<file path="src/rtl/adder_nbit_pipe.sv">
// Pipelined N-bit add/subtract: the carry chain is cut into SEG-bit segments,
// one register stage per segment, with a single global advance enable for flow control.
module adder_nbit_pipe #(
  parameter int N   = 16,
  parameter int SEG = 4
) (
  input  logic         clk,
  input  logic         rst,
  input  logic         in_valid,
  output logic         in_ready,
  input  logic [N-1:0] x,
  input  logic [N-1:0] y,
  input  logic         c_in,
  input  logic         sub,
  output logic         out_valid,
  input  logic         out_ready,
  output logic [N-1:0] sum,
  output logic         c_out,
  output logic         ovf
);

  localparam int STAGES = N / SEG;

  generate
    if (SEG < 1 || (N % SEG) != 0) begin : g_cfg_err
      $error("adder_nbit_pipe: N must be a positive multiple of SEG");
    end
  endgenerate

  // Handshake: an input is taken iff in_valid && in_ready; a result retires iff
  // out_valid && out_ready. in_ready is the global advance enable: the whole pipe
  // (data and valid bits) shifts when the last slot is empty or being consumed,
  // otherwise every stage holds.
  logic adv;

  logic         valid_q [STAGES];
  logic         valid_d [STAGES];
  logic         carry_q [STAGES];
  logic         carry_d [STAGES];
  logic [N-1:0] a_q     [STAGES];
  logic [N-1:0] a_d     [STAGES];
  logic [N-1:0] b_q     [STAGES];
  logic [N-1:0] b_d     [STAGES];
  logic [N-1:0] sum_q   [STAGES];
  logic [N-1:0] sum_d   [STAGES];
  logic         ovf_q;
  logic         ovf_d;

  logic [N-1:0] src_a;
  logic [N-1:0] src_b;
  logic [N-1:0] src_sum;
  logic         src_c;
  logic         src_v;
  logic [SEG:0] seg_res;

  assign adv = !valid_q[STAGES-1] || out_ready;

  // Operands shift right by SEG each stage so every stage adds the low segment;
  // finished sum bits enter at the top and shift down into final position.
  always_comb begin
    valid_d = valid_q;
    carry_d = carry_q;
    a_d     = a_q;
    b_d     = b_q;
    sum_d   = sum_q;
    ovf_d   = ovf_q;
    src_a   = '0;
    src_b   = '0;
    src_sum = '0;
    src_c   = 1'b0;
    src_v   = 1'b0;
    seg_res = '0;
    if (adv) begin
      for (int k = 0; k < STAGES; k++) begin
        if (k == 0) begin
          src_a   = x;
          src_b   = sub ? ~y : y;
          src_c   = sub ^ c_in;
          src_sum = '0;
          src_v   = in_valid;
        end else begin
          src_a   = a_q[k-1];
          src_b   = b_q[k-1];
          src_c   = carry_q[k-1];
          src_sum = sum_q[k-1];
          src_v   = valid_q[k-1];
        end
        seg_res    = {1'b0, src_a[SEG-1:0]} + {1'b0, src_b[SEG-1:0]} + {{SEG{1'b0}}, src_c};
        a_d[k]     = src_a >> SEG;
        b_d[k]     = src_b >> SEG;
        sum_d[k]   = (src_sum >> SEG) | (N'(seg_res[SEG-1:0]) << (N - SEG));
        carry_d[k] = seg_res[SEG];
        valid_d[k] = src_v;
        // Carry into the MSB is recovered from the MSB sum bit and its operands.
        if (k == STAGES - 1) begin
          ovf_d = seg_res[SEG] ^ seg_res[SEG-1] ^ src_a[SEG-1] ^ src_b[SEG-1];
        end
      end
    end
  end

  always_ff @(posedge clk) begin
    if (rst) begin
      for (int k = 0; k < STAGES; k++) begin
        valid_q[k] <= 1'b0;
        carry_q[k] <= 1'b0;
        a_q[k]     <= '0;
        b_q[k]     <= '0;
        sum_q[k]   <= '0;
      end
      ovf_q <= 1'b0;
    end else begin
      valid_q <= valid_d;
      carry_q <= carry_d;
      a_q     <= a_d;
      b_q     <= b_d;
      sum_q   <= sum_d;
      ovf_q   <= ovf_d;
    end
  end

  assign in_ready  = adv;
  assign out_valid = valid_q[STAGES-1];
  assign sum       = sum_q[STAGES-1];
  assign c_out     = carry_q[STAGES-1];
  assign ovf       = ovf_q;

endmodule
</file>
<file path="config.mk">
export PLATFORM = asap7
export DESIGN_NAME = adder_nbit_pipe
export DESIGN_NICKNAME = d
export VERILOG_FILES = /design/src/rtl/adder_nbit_pipe.sv
export SDC_FILE = /design/constraint.sdc
export NUM_CORES = 1
export LEC_CHECK = 0
export BUFFER_PORTS_ARGS = -buffer_cell BUFx2_ASAP7_75t_R
export CAP_MARGIN = 20
export CORE_ASPECT_RATIO = 2
export CORE_MARGIN = 2
export CORE_UTILIZATION = 55
export CORNER = TC
export CTS_BUF_LIST = BUFx4_ASAP7_75t_R BUFx8_ASAP7_75t_R BUFx16f_ASAP7_75t_R
export DETAILED_ROUTE_END_ITERATION = 6
export PLACE_DENSITY = 0.78
export SLEW_MARGIN = 20
export SYNTH_ARGS = -nofsm -noshare
export SYNTH_HDL_FRONTEND = slang
export SYNTH_SLANG_ARGS = --single-unit
export TNS_END_PERCENT = 20
</file>
<file path="constraint.sdc">
# times in ps, capacitances in fF
create_clock -name clk -period 450 [get_ports clk]
set_input_delay 67.5 -clock clk [delete_from_list [all_inputs] [get_ports clk]]
set_output_delay 67.5 -clock clk [all_outputs]
set_load 0.5 [all_outputs]
</file>
== After elaboration in Yosys (flattened, before gate mapping) ==
Index checks and enable logic that the tools add are counted.
Cells by class
  bitwise gates (word level): 8
  reductions and logical operators: 2
  muxes and demuxes: 1
  add/sub/neg operators: 8
Operators by type and width (count)
  $or 12x16->16: 3
  $add 4x4->5: 4
  $add 5x1->5: 4
  $mux 16: 1
  $not 16->16: 1
  $xor 1x1->1: 4
  $logic_not 1->1: 1
  $logic_or 1x1->1: 1
Word-level totals
  output and inout bits: 20
  bits in registers: 109

== Longest topological paths before layout ==
Gate-level depths: netlist of run 1.
  word-level depth: 5
  gate-level depth with buffers: 10
  mapped depth without buffers: 9

== Worst setup path before layout of run 1 ==
Ideal clock, no wire load.
  path kind: input to register
  start point: in sub
  end point: reg carry_q[3] (netlist name)
  slack: 89.3 ps
  data required time: 429.9 ps
  stages on the path: 10
  arrival time: 340.5 ps
  cells stage by stage: BUFx3 BUFx4f XNOR2x2 FAx1 MAJx2 MAJx2 INVx2 FAx1 OR2x2 OA211x2
On the way
  cells in the longest elaborated chain, start to end: 3
RTL lines
  start: declaration: RTL line 14  | input logic sub,
  $mux 16: RTL line 77  | src_b = sub ? ~y : y;
  $add 4x4->5: RTL line 88  | seg_res = {1'b0, src_a[SEG-1:0]} + {1'b0, src_b[SEG-1:0]} + {{SEG{1'b0}}, src_c};
  $add 5x1->5 (*): RTL line 88
  end signal: assignment: RTL line 114  | carry_q <= carry_d;
  end: declaration: RTL line 38  | logic carry_q [STAGES];
Every way passes the cells marked *; elsewhere a longest branch is shown, timed or not.
A chain may end at the register's enable or synchronous reset.

== Final worst setup path of run 1 ==
  start point: reg carry_q[1] (netlist name)
  end point: reg sum_q, in the netlist sum[15]
On the way
  cells in the longest elaborated chain, start to end: 2
RTL lines
  $add 5x1->5: RTL line 88
  $or 12x16->16: RTL line 91  | sum_d[k] = (src_sum >> SEG) | (N'(seg_res[SEG-1:0]) << (N - SEG));
  end signal: assignment: RTL line 117  | sum_q <= sum_d;
  end: declaration: RTL line 44  | logic [N-1:0] sum_q [STAGES];
Every way passes these cells.

==> results of run 1 <==
[per-layer routing]
layer  global-route usage (%)  part of all wire (%)  wire length, um  vias to the layer above
M1                          -                     -                -                     1512
M2                       10.6                    37              346                     1925
M3                       10.1                    48              448                      154
M4                       2.08                   7.7               71                       39
M5                       2.77                   6.3               58                        0
M6                          0                     0                0                        0
M7                          0                     0                0                        -
[stage by stage]
| step | std cells | power [mW] | worst slack (ps) |
|---|---|---|---|
| 6_report | 605 | 0.512 | 137 |
| 3_5_place_dp | 589 | 0.389 | 110 |
| 5_1_grt | 605 | 0.527 | 125 |
| 2_1_floorplan | 465 | 0.378 | 89.3 |
| 4_1_cts | 605 | 0.515 | 136 |
| 3_3_place_gp | 589 | 0.388 | 112 |
[synthesized netlist by cell type (4+ instances only)]
cell type and count:
BUFx2 42, OA211x2 89, XNOR2x2 17, NAND2x1 82, OR2x2 11, FAx1 12
NOR2x1 4, XOR2x2 8, MAJx2 7, DFFHQNx1 97, INVx1 70, BUFx3 4
[final timing paths]
path / start / end / slack [ps] / cells after the start
max: carry_q[1]$_SDFFE_PP0P_ / sum[15]$_SDFFE_PP0P_ / 137 / 9
min: in_valid / valid_q[3]$_SDFFE_PP0P_ / 31 / 2
max reg2reg: carry_q[1]$_SDFFE_PP0P_ / sum[15]$_SDFFE_PP0P_ / 137 / 9
min reg2reg: valid_q[1]$_SDFFE_PP0P_ / out_valid$_SDFFE_PP0P_ / 55 / 1
[where the power goes]
part	internal, mW	switching (mW)	leakage (nW)
registers	0.281	0.0120	21.8
logic	0.0499	0.0348	35.2
clock network	0.0518	0.0825	1.82
[final cells by class]
cell class | instances | share of cell area (%)
clock buffer | 11 | 1.73
sequential | 97 | 40.8
tap | 110 | 4.63
timing repair buffer | 63 | 7.01
inverter | 72 | 4.63
multi-input combinational | 247 | 40.6
clock inverter | 5 | 0.526
[cell families after synthesis]
family / count (synthesis) / synth area share (%)
adder cells (fa/ha/maj): 19 / 5.32
AO/OA/AOI/OAI: 98 / 18.1
AND/OR/NAND/NOR: 105 / 14.7
flip-flops: 97 / 44.6
XOR/XNOR: 25 / 6.33
buffers and inverters: 121 / 11.0
[state kept, by name, indices dropped and copies added, names as in the netlist]
signal	count
a_q	24
b_q	24
sum_q	24
sum	16
carry_q	3
valid_q	3
c_out	1
out_valid	1
ovf	1
==> results.json, run 1 <==
{
  "initialDrtViolationCount": 120,
  "leakage_nw": 58.8,
  "clk_latency_ps": 64,
  "clock-root-buffer": "BUFx4",
  "path_max_fanout": 4,
  "hold_ws_ps": 31.4,
  "ir_drop_v": 0.00216,
  "crit_slowest_cell": "DFFHQNx1",
  "timing.slew.headroom_pct": 46.3,
  "layout_commonest_cell": "DFFHQNx1",
  "async_flop_share_pct": 0,
  "min_period_over_period_pct": 69.6,
  "grt_setup_unrepaired": "no",
  "grt_pass1_wl_um": 1550,
  "ys_types": 23,
  "row_count": 55,
  "finalHoldViolCount": 0,
  "gp_routability_congestion": 0.517,
  "required_ps": 513,
  "fill_cells": 583,
  "end_kind": "flop",
  "areaGrowthSynthToFinish_pct": 9.30,
  "power_density_nw_per_um2": 7400,
  "post-route-util_pct": 62.1,
  "grt_pass1_vias": 3383,
  "drcViolationCount": 0,
  "cts.sinks": 97,
  "start_util_pct": 56.8,
  "wl_um": 924,
  "critPathLaunchType": "flop",
  "postPlaceCellArea_sq_um": 67.7,
  "gr-total-overflow": 0,
  "setup_violations": 0,
  "status": "complete, no violations",
  "cp_cell_sequence": "INVx1, FAx1, INVx1, FAx1, INVx1, FAx1, XOR2x2, XNOR2x2, OA211x2",
  "cp_slowest_stage_delay_ps": 58,
  "tns_ps": 0,
  "worst-path-buf-inv": 3,
  "layout-drive-gt1-share_pct": 43.8,
  "antenna_cells": 0,
  "fmax_ghz": 3.19,
  "cts_buffer_depth": 2,
  "worst_clock_skew_ps": 4.46,
  "slew_violations": 0,
  "post_cts_resized": 0,
  "ys_seq_elements": 97,
  "io_buffer_count": 57,
  "fin_crit_ps": 313,
  "dp_hpwl_um": 671,
  "coreArea_sq_um": 111,
  "worstMarginPinSlew_ps": 172,
  "max_cap_viol_count": 0,
  "synth_top_cell_area_share_pct": 44.6,
  "path_clk_slew_ps": 29,
  "path_class": "flop to flop",
  "route.vias.total": 3630,
  "drt_first_pass_iters": 4,
  "final_nets": 540,
  "cts_tree": "built",
  "layout_common_cells": "DFFHQNx1 (97), OA211x2 (89), NAND2x1 (82)",
  "die_w_um": 11.6,
  "grt_max_degree": 90,
  "via_per_inst": 6.00,
  "postSynthCellCount": 465,
  "grt_util_all_layers_pct": 5.20,
  "synth_nets": 515,
  "ys_warn_count": 1,
  "yosysTopAreaCell": "DFFHQNx1",
  "wl_per_cell_um": 1.53,
  "syn_avg_cell_area_sq_um": 0.136,
  "hold_path.class": "input pin to flop",
  "synth_area_leaders": "DFFHQNx1 (45%), OA211x2 (16%), NAND2x1 (11%)",
  "cts_max_level": 3,
  "multiInputGateArea_sq_um": 28.1,
  "cts_buffers": 9,
  "regArea_sq_um": 28.3,
  "ios": 58,
  "yosys_most_used_dff": "DFFHQNx1",
  "critical_path_arrival_ps": 376,
  "yosysSeqAreaShare_pct": 44.6,
  "die_h_um": 19.2,
  "cpLargestDelayFamily": "adder cells",
  "syn_area_sq_um": 63.4,
  "cts_setup_buffers": 0,
  "cts_hold_buf": 0,
  "antenna_left": 0,
  "die-area_sq_um": 222,
  "stdcell_area_sq_um": 69.3
}
Power figures use the tool's default switching activity.
==> inputs of run 2 (changes only) <==
==> constraint.sdc (replaced) <==
# times in ps, capacitances in fF
create_clock -name clk -period 330 [get_ports clk]
set_input_delay 49.5 -clock clk [delete_from_list [all_inputs] [get_ports clk]]
set_output_delay 49.5 -clock clk [all_outputs]
set_load 0.5 [all_outputs]
==> run 2 against run 1 <==
Compared with the run above:
- setup slack worse by 110 ps
- cell area up 1.3%
- clock skew about the same
- combinational power up 38%
- count of clock-buffer cells in the layout up 1
- die area unchanged
- non-clock buffer count up 6
- register-to-register slack worse by 110 ps
- flip-flop and latch count unchanged
- largest cell class unchanged
==> results.json, run 2 (same netlist as run 1, synthesis figures left out) <==
{
  "status": "complete, no violations",
  "fmax_ghz": 3.34,
  "clock-root-buffer": "BUFx4",
  "path_max_fanout": 2,
  "layout.cells.non_filler": 611,
  "row_count": 55,
  "areaGrowthSynthToFinish_pct": 10.8,
  "finalHoldViolCount": 0,
  "gr-total-overflow": 0,
  "max_cap_viol_count": 0,
  "cts_tree": "built",
  "r2r-end": "sum[15]$_SDFFE_PP0P_",
  "grt_max_degree": 90,
  "power_density_nw_per_um2": 10400,
  "grt_pass1_wl_um": 1580,
  "r2r_slack_ps": 31,
  "p_sw_share_pct": 25.0,
  "cts_setup_buffers": 0,
  "start_util_pct": 56.8,
  "p_sw_mw": 0.183,
  "cts_buffer_depth": 2,
  "end_kind": "flop",
  "post_cts_resized": 0,
  "io_buffer_count": 57,
  "route.vias.total": 3683,
  "die-area_sq_um": 222,
  "drcViolationCount": 0,
  "p_comb_share_pct": 16.0,
  "critical_path_arrival_ps": 361,
  "ios": 58,
  "wl_per_cell_um": 1.51,
  "rr_worst_depth": 9,
  "min_period_over_period_pct": 90.6,
  "cts_buffers": 9,
  "post-route-util_pct": 63.0,
  "via_per_inst": 6.03,
  "die_h_um": 19.2,
  "top_regs": "a_q (24), b_q (24), sum_q (24)",
  "hold_ws_ps": 11.9,
  "layout_common_cells": "DFFHQNx1 (97), OA211x2 (89), NAND2x1 (82)",
  "startpoint": "carry_q[1]$_SDFFE_PP0P_",
  "path_class": "flop to flop",
  "pre_cts_ws_ps": 20.9,
  "fin_crit_ps": 299,
  "cp_cell_sequence": "INVx1, FAx1, INVx1, FAx1, INVx1, FAx1, XOR2x2, XNOR2x2, OA211x2",
  "crit_slowest_cell": "DFFHQNx1",
  "worst_clock_skew_ps": 4.42,
  "final_nets": 546,
  "p_int_mw": 0.549,
  "cts.sinks": 97,
  "cp_slowest_stage_delay_ps": 58,
  "coreArea_sq_um": 111,
  "cts_max_level": 3,
  "tns_ps": 0,
  "dp_hpwl_um": 681,
  "critPathLaunchType": "flop",
  "required_ps": 392,
  "path_clk_slew_ps": 29,
  "antenna_left": 0,
  "slew_violations": 0,
  "grt_pass1_vias": 3572,
  "fin_ws_ps": 31.0,
  "hold_path.class": "input pin to flop",
  "ir_drop_v": 0.00279,
  "layout-drive-gt1-share_pct": 44.5,
  "timing.slew.headroom_pct": 53.6,
  "gp_routability_congestion": 0.526,
  "grt_util_all_layers_pct": 5.27,
  "worstMarginPinSlew_ps": 148,
  "antenna_cells": 0,
  "grt_setup_unrepaired": "no",
  "layout_commonest_cell": "DFFHQNx1",
  "setup_violations": 0,
  "wl_um": 923,
  "die_w_um": 11.6,
  "leakage_nw": 60.4,
  "fill_cells": 604,
  "setup.worst_path.end": "sum[15]$_SDFFE_PP0P_",
  "p_seq_share_pct": 54.6,
  "cts_hold_buf": 0,
  "drt_first_pass_iters": 4,
  "p_clk_share_pct": 29.4,
  "clk_latency_ps": 65,
  "worstReg2RegStart": "carry_q[1]$_SDFFE_PP0P_",
  "initialDrtViolationCount": 133,
  "dp.cells": 595
}
==> run 2: cell types whose count changed in the layout (fill, tap and decap cells not counted), sizes merged <==
cell  before  now
BUF       74   81
INV       77   76
==> run 2: worst min-delay path by stage <==
stage                                        from                      to  slack (ps)  depth (start not counted)
after floorplan           valid_q[1]$_SDFFE_PP0P_  out_valid$_SDFFE_PP0P_          54                          1
after global placement    valid_q[1]$_SDFFE_PP0P_  out_valid$_SDFFE_PP0P_          57                          1
after detailed placement  valid_q[1]$_SDFFE_PP0P_  out_valid$_SDFFE_PP0P_          57                          1
after CTS                                    x[7]    a_q[51]$_SDFFE_PP0P_           9                          2
after global routing                         x[7]    a_q[51]$_SDFFE_PP0P_           7                          2
final                                        x[7]    a_q[51]$_SDFFE_PP0P_          12                          2
==> run 2: power by group through the flow <==
stage	clock network (mW)	registers, mW	logic (mW)
floorplan	0	0.413	0.103
global placement	0	0.414	0.116
detailed placement	0	0.415	0.118
CTS	0.217	0.400	0.118
global route	0.226	0.401	0.124
finish	0.215	0.400	0.117
==> run 2: area by class of cell <==
cell class                 count  area (sq um)  area share (%)
sequential                    97          28.3            40.3
multi-input combinational    247          28.1            40.1
tap                          110          3.21            4.57
inverter                      72          3.21            4.57
timing repair buffer          69          5.38            7.67
clock buffer                  12          1.59            2.26
clock inverter                 4         0.379           0.540
==> run 2: routing by layer <==
metal,global-route usage [%],wire length [um],vias to the layer above
M2,10.9,347,1966
M1,-,-,1523
M6,0,0,0
M4,2.05,77,41
M3,10.2,446,153
M5,2.64,52,0
M7,0,0,-
==> run 2: critical path: cells and delay by family, from the launching register on <==
| family | cells | cell delay, ps |
|---|---|---|
| AOI/OAI and AO/OA | 1 | 31 |
| xor gates and xnor gates | 2 | 65 |
| adders and majority gates | 3 | 89 |
| buffers and inverters | 3 | 53 |
| DFF | 1 | 58 |
==> run 2: metrics by stage <==
stage | power [mW] | area (sq um)
final | 0.732 | 70.2
after global routing | 0.751 | 70.2
after CTS | 0.735 | 70.2
after detailed placement | 0.533 | 68.2
after global placement | 0.530 | 68.2
after floorplan | 0.516 | 63.4
==> inputs of run 3 (changes only) <==
--- a/config.mk
+++ b/config.mk
@@ -5,7 +5,6 @@
 export SDC_FILE = /design/constraint.sdc
 export NUM_CORES = 1
 export LEC_CHECK = 0
-export BUFFER_PORTS_ARGS = -buffer_cell BUFx2_ASAP7_75t_R
 export CAP_MARGIN = 20
 export CORE_ASPECT_RATIO = 2
 export CORE_MARGIN = 2
@@ -13,7 +12,9 @@
 export CORNER = TC
 export CTS_BUF_LIST = BUFx4_ASAP7_75t_R BUFx8_ASAP7_75t_R BUFx16f_ASAP7_75t_R
 export DETAILED_ROUTE_END_ITERATION = 6
-export PLACE_DENSITY = 0.78
+export DONT_BUFFER_PORTS = 1
+export PLACE_DENSITY = 0.74
+export RECOVER_POWER = 50
 export SLEW_MARGIN = 20
 export SYNTH_ARGS = -nofsm -noshare
 export SYNTH_HDL_FRONTEND = slang
==> run 3 against run 2 <==
Compared with the run above:
- hold slack got worse by 1.0 ps
- final cell count decreased by 9.2%
- highest routed layer unchanged
- wire length decreased by 0.87%
- largest power group unchanged
- maximum frequency decreased by 2.8%
- non-clock buffer count decreased by 56
- clock skew decreased by 0.83 ps
- register-to-register slack got worse by 9 ps
- via count decreased by 5.3%
- flip-flop and latch count unchanged
- clock power decreased by 6%
==> results.json, run 3 (same netlist as run 1, synthesis figures left out) <==
{
  "status": "complete, no violations",
  "cp_cell_sequence": "NOR2x2, BUFx3, OR2x2, OA211x2",
  "max_cap_viol_count": 0,
  "power_density_nw_per_um2": 10700,
  "grt_max_degree": 90,
  "path_class": "flop to flop",
  "worstMarginPinSlew_ps": 256,
  "wl_per_cell_um": 1.65,
  "route.vias.total": 3489,
  "grt_setup_unrepaired": "no",
  "p_sw_share_pct": 24.4,
  "clock-root-buffer": "BUFx4",
  "die-area_sq_um": 222,
  "grt_pass1_wl_um": 1530,
  "worst_clock_skew_ps": 3.59,
  "wl_um": 915,
  "cts_setup_buffers": 0,
  "grt_util_all_layers_pct": 5.18,
  "coreArea_sq_um": 111,
  "ir_drop_v": 0.00308,
  "slew_violations": 0,
  "clk_latency_ps": 64,
  "critPathLaunchType": "flop",
  "layout-drive-gt1-share_pct": 37.5,
  "cts_tree": "built",
  "layout.cells.non_filler": 555,
  "cp_slowest_stage_delay_ps": 105,
  "drt_first_pass_iters": 4,
  "antenna_cells": 0,
  "min_period_over_period_pct": 93.2,
  "gr-total-overflow": 0,
  "p_sw_mw": 0.173,
  "layout_common_cells": "DFFHQNx1 (97), OA211x2 (89), NAND2x1 (82)",
  "p_clk_share_pct": 28.7,
  "cts_max_level": 3,
  "io_buffer_count": 0,
  "start_util_pct": 56.8,
  "initialDrtViolationCount": 108,
  "die_h_um": 19.2,
  "die_w_um": 11.6,
  "dp.cells": 533,
  "crit_slowest_cell": "BUFx3",
  "worst-path-buf-inv": 1,
  "path_clk_slew_ps": 27,
  "antenna_left": 0,
  "cts_buffer_depth": 2,
  "p_int_mw": 0.534,
  "setup_violations": 0,
  "cts_buffers": 9,
  "fin_crit_ps": 308,
  "row_count": 55,
  "tns_ps": 0,
  "drcViolationCount": 0,
  "gp_routability_congestion": 0.515,
  "path_max_fanout": 89,
  "fmax_ghz": 3.25,
  "areaGrowthSynthToFinish_pct": 3.82,
  "cts.sinks": 97,
  "top_regs": "a_q (24), b_q (24), sum_q (24)",
  "final_nets": 490,
  "post-route-util_pct": 59.0,
  "via_per_inst": 6.29,
  "layout_commonest_cell": "DFFHQNx1",
  "dp_hpwl_um": 657,
  "ios": 58,
  "cpLargestDelayFamily": "buffers and inverters",
  "finalHoldViolCount": 0,
  "timing.slew.headroom_pct": 20.0,
  "p_comb_share_pct": 14.7,
  "p_seq_share_pct": 56.6,
  "hold_ws_ps": 10.9,
  "leakage_nw": 54.7,
  "required_ps": 382,
  "critical_path_arrival_ps": 359,
  "end_kind": "flop",
  "finalPower_mw": 0.706,
  "grt_pass1_vias": 3253,
  "hold_path.class": "input pin to flop"
}
==> run 3: stage by stage <==
| step | instance area, sq um | setup WS [ps] |
|---|---|---|
| 5_1_grt | 65.8 | 17.0 |
| 2_1_floorplan | 63.4 | 0.477 |
| 3_5_place_dp | 63.7 | 33.5 |
| 6_report | 65.8 | 22.3 |
| 3_3_place_gp | 63.7 | 34.6 |
| 4_1_cts | 65.9 | 32.5 |
==> run 3: repair_timing <==
item,in CTS,in global routing
gates resized for setup,0,0
hold buffers,6,0
hold endpoints to repair,12,0
==> run 3: final timing paths <==
path | from | to | slack (ps) | depth (start not counted)
worst min register to register | valid_q[1]$_SDFFE_PP0P_ | out_valid$_SDFFE_PP0P_ | 57 | 1
worst min-delay path | rst | c_out$_SDFFE_PP0P_ | 11 | 2
worst max register to register | out_valid$_SDFFE_PP0P_ | a_q[56]$_SDFFE_PP0P_ | 22 | 4
worst max-delay path | out_valid$_SDFFE_PP0P_ | a_q[56]$_SDFFE_PP0P_ | 22 | 4
==> run 3: area by class of cell <==
class,count,area (sq um)
fill,586,45.7
sequential,97,28.3
multi-input combinational,247,28.1
inverter,72,3.21
tap,110,3.21
clock buffer,12,1.52
timing repair buffer,13,1.15
clock inverter,4,0.277
==> run 3: per-layer routing <==
| layer | part of all wire (%) | GRT usage [%] | wire length [um] |
|---|---|---|---|
| M7 | 0 | 0 | 0 |
| M5 | 5.2 | 2.43 | 48 |
| M2 | 38 | 10.7 | 352 |
| M4 | 11 | 2.99 | 99 |
| M6 | 0 | 0 | 0 |
| M3 | 45 | 9.53 | 415 |
==> run 3: power groups by stage <==
stage	combinational (mW)	clock [mW]	sequential (mW)
final	0.104	0.203	0.400
after detailed placement	0.103	0	0.415
after global placement	0.101	0	0.414
after CTS	0.105	0.206	0.400
after global routing	0.110	0.215	0.401
after floorplan	0.103	0	0.413
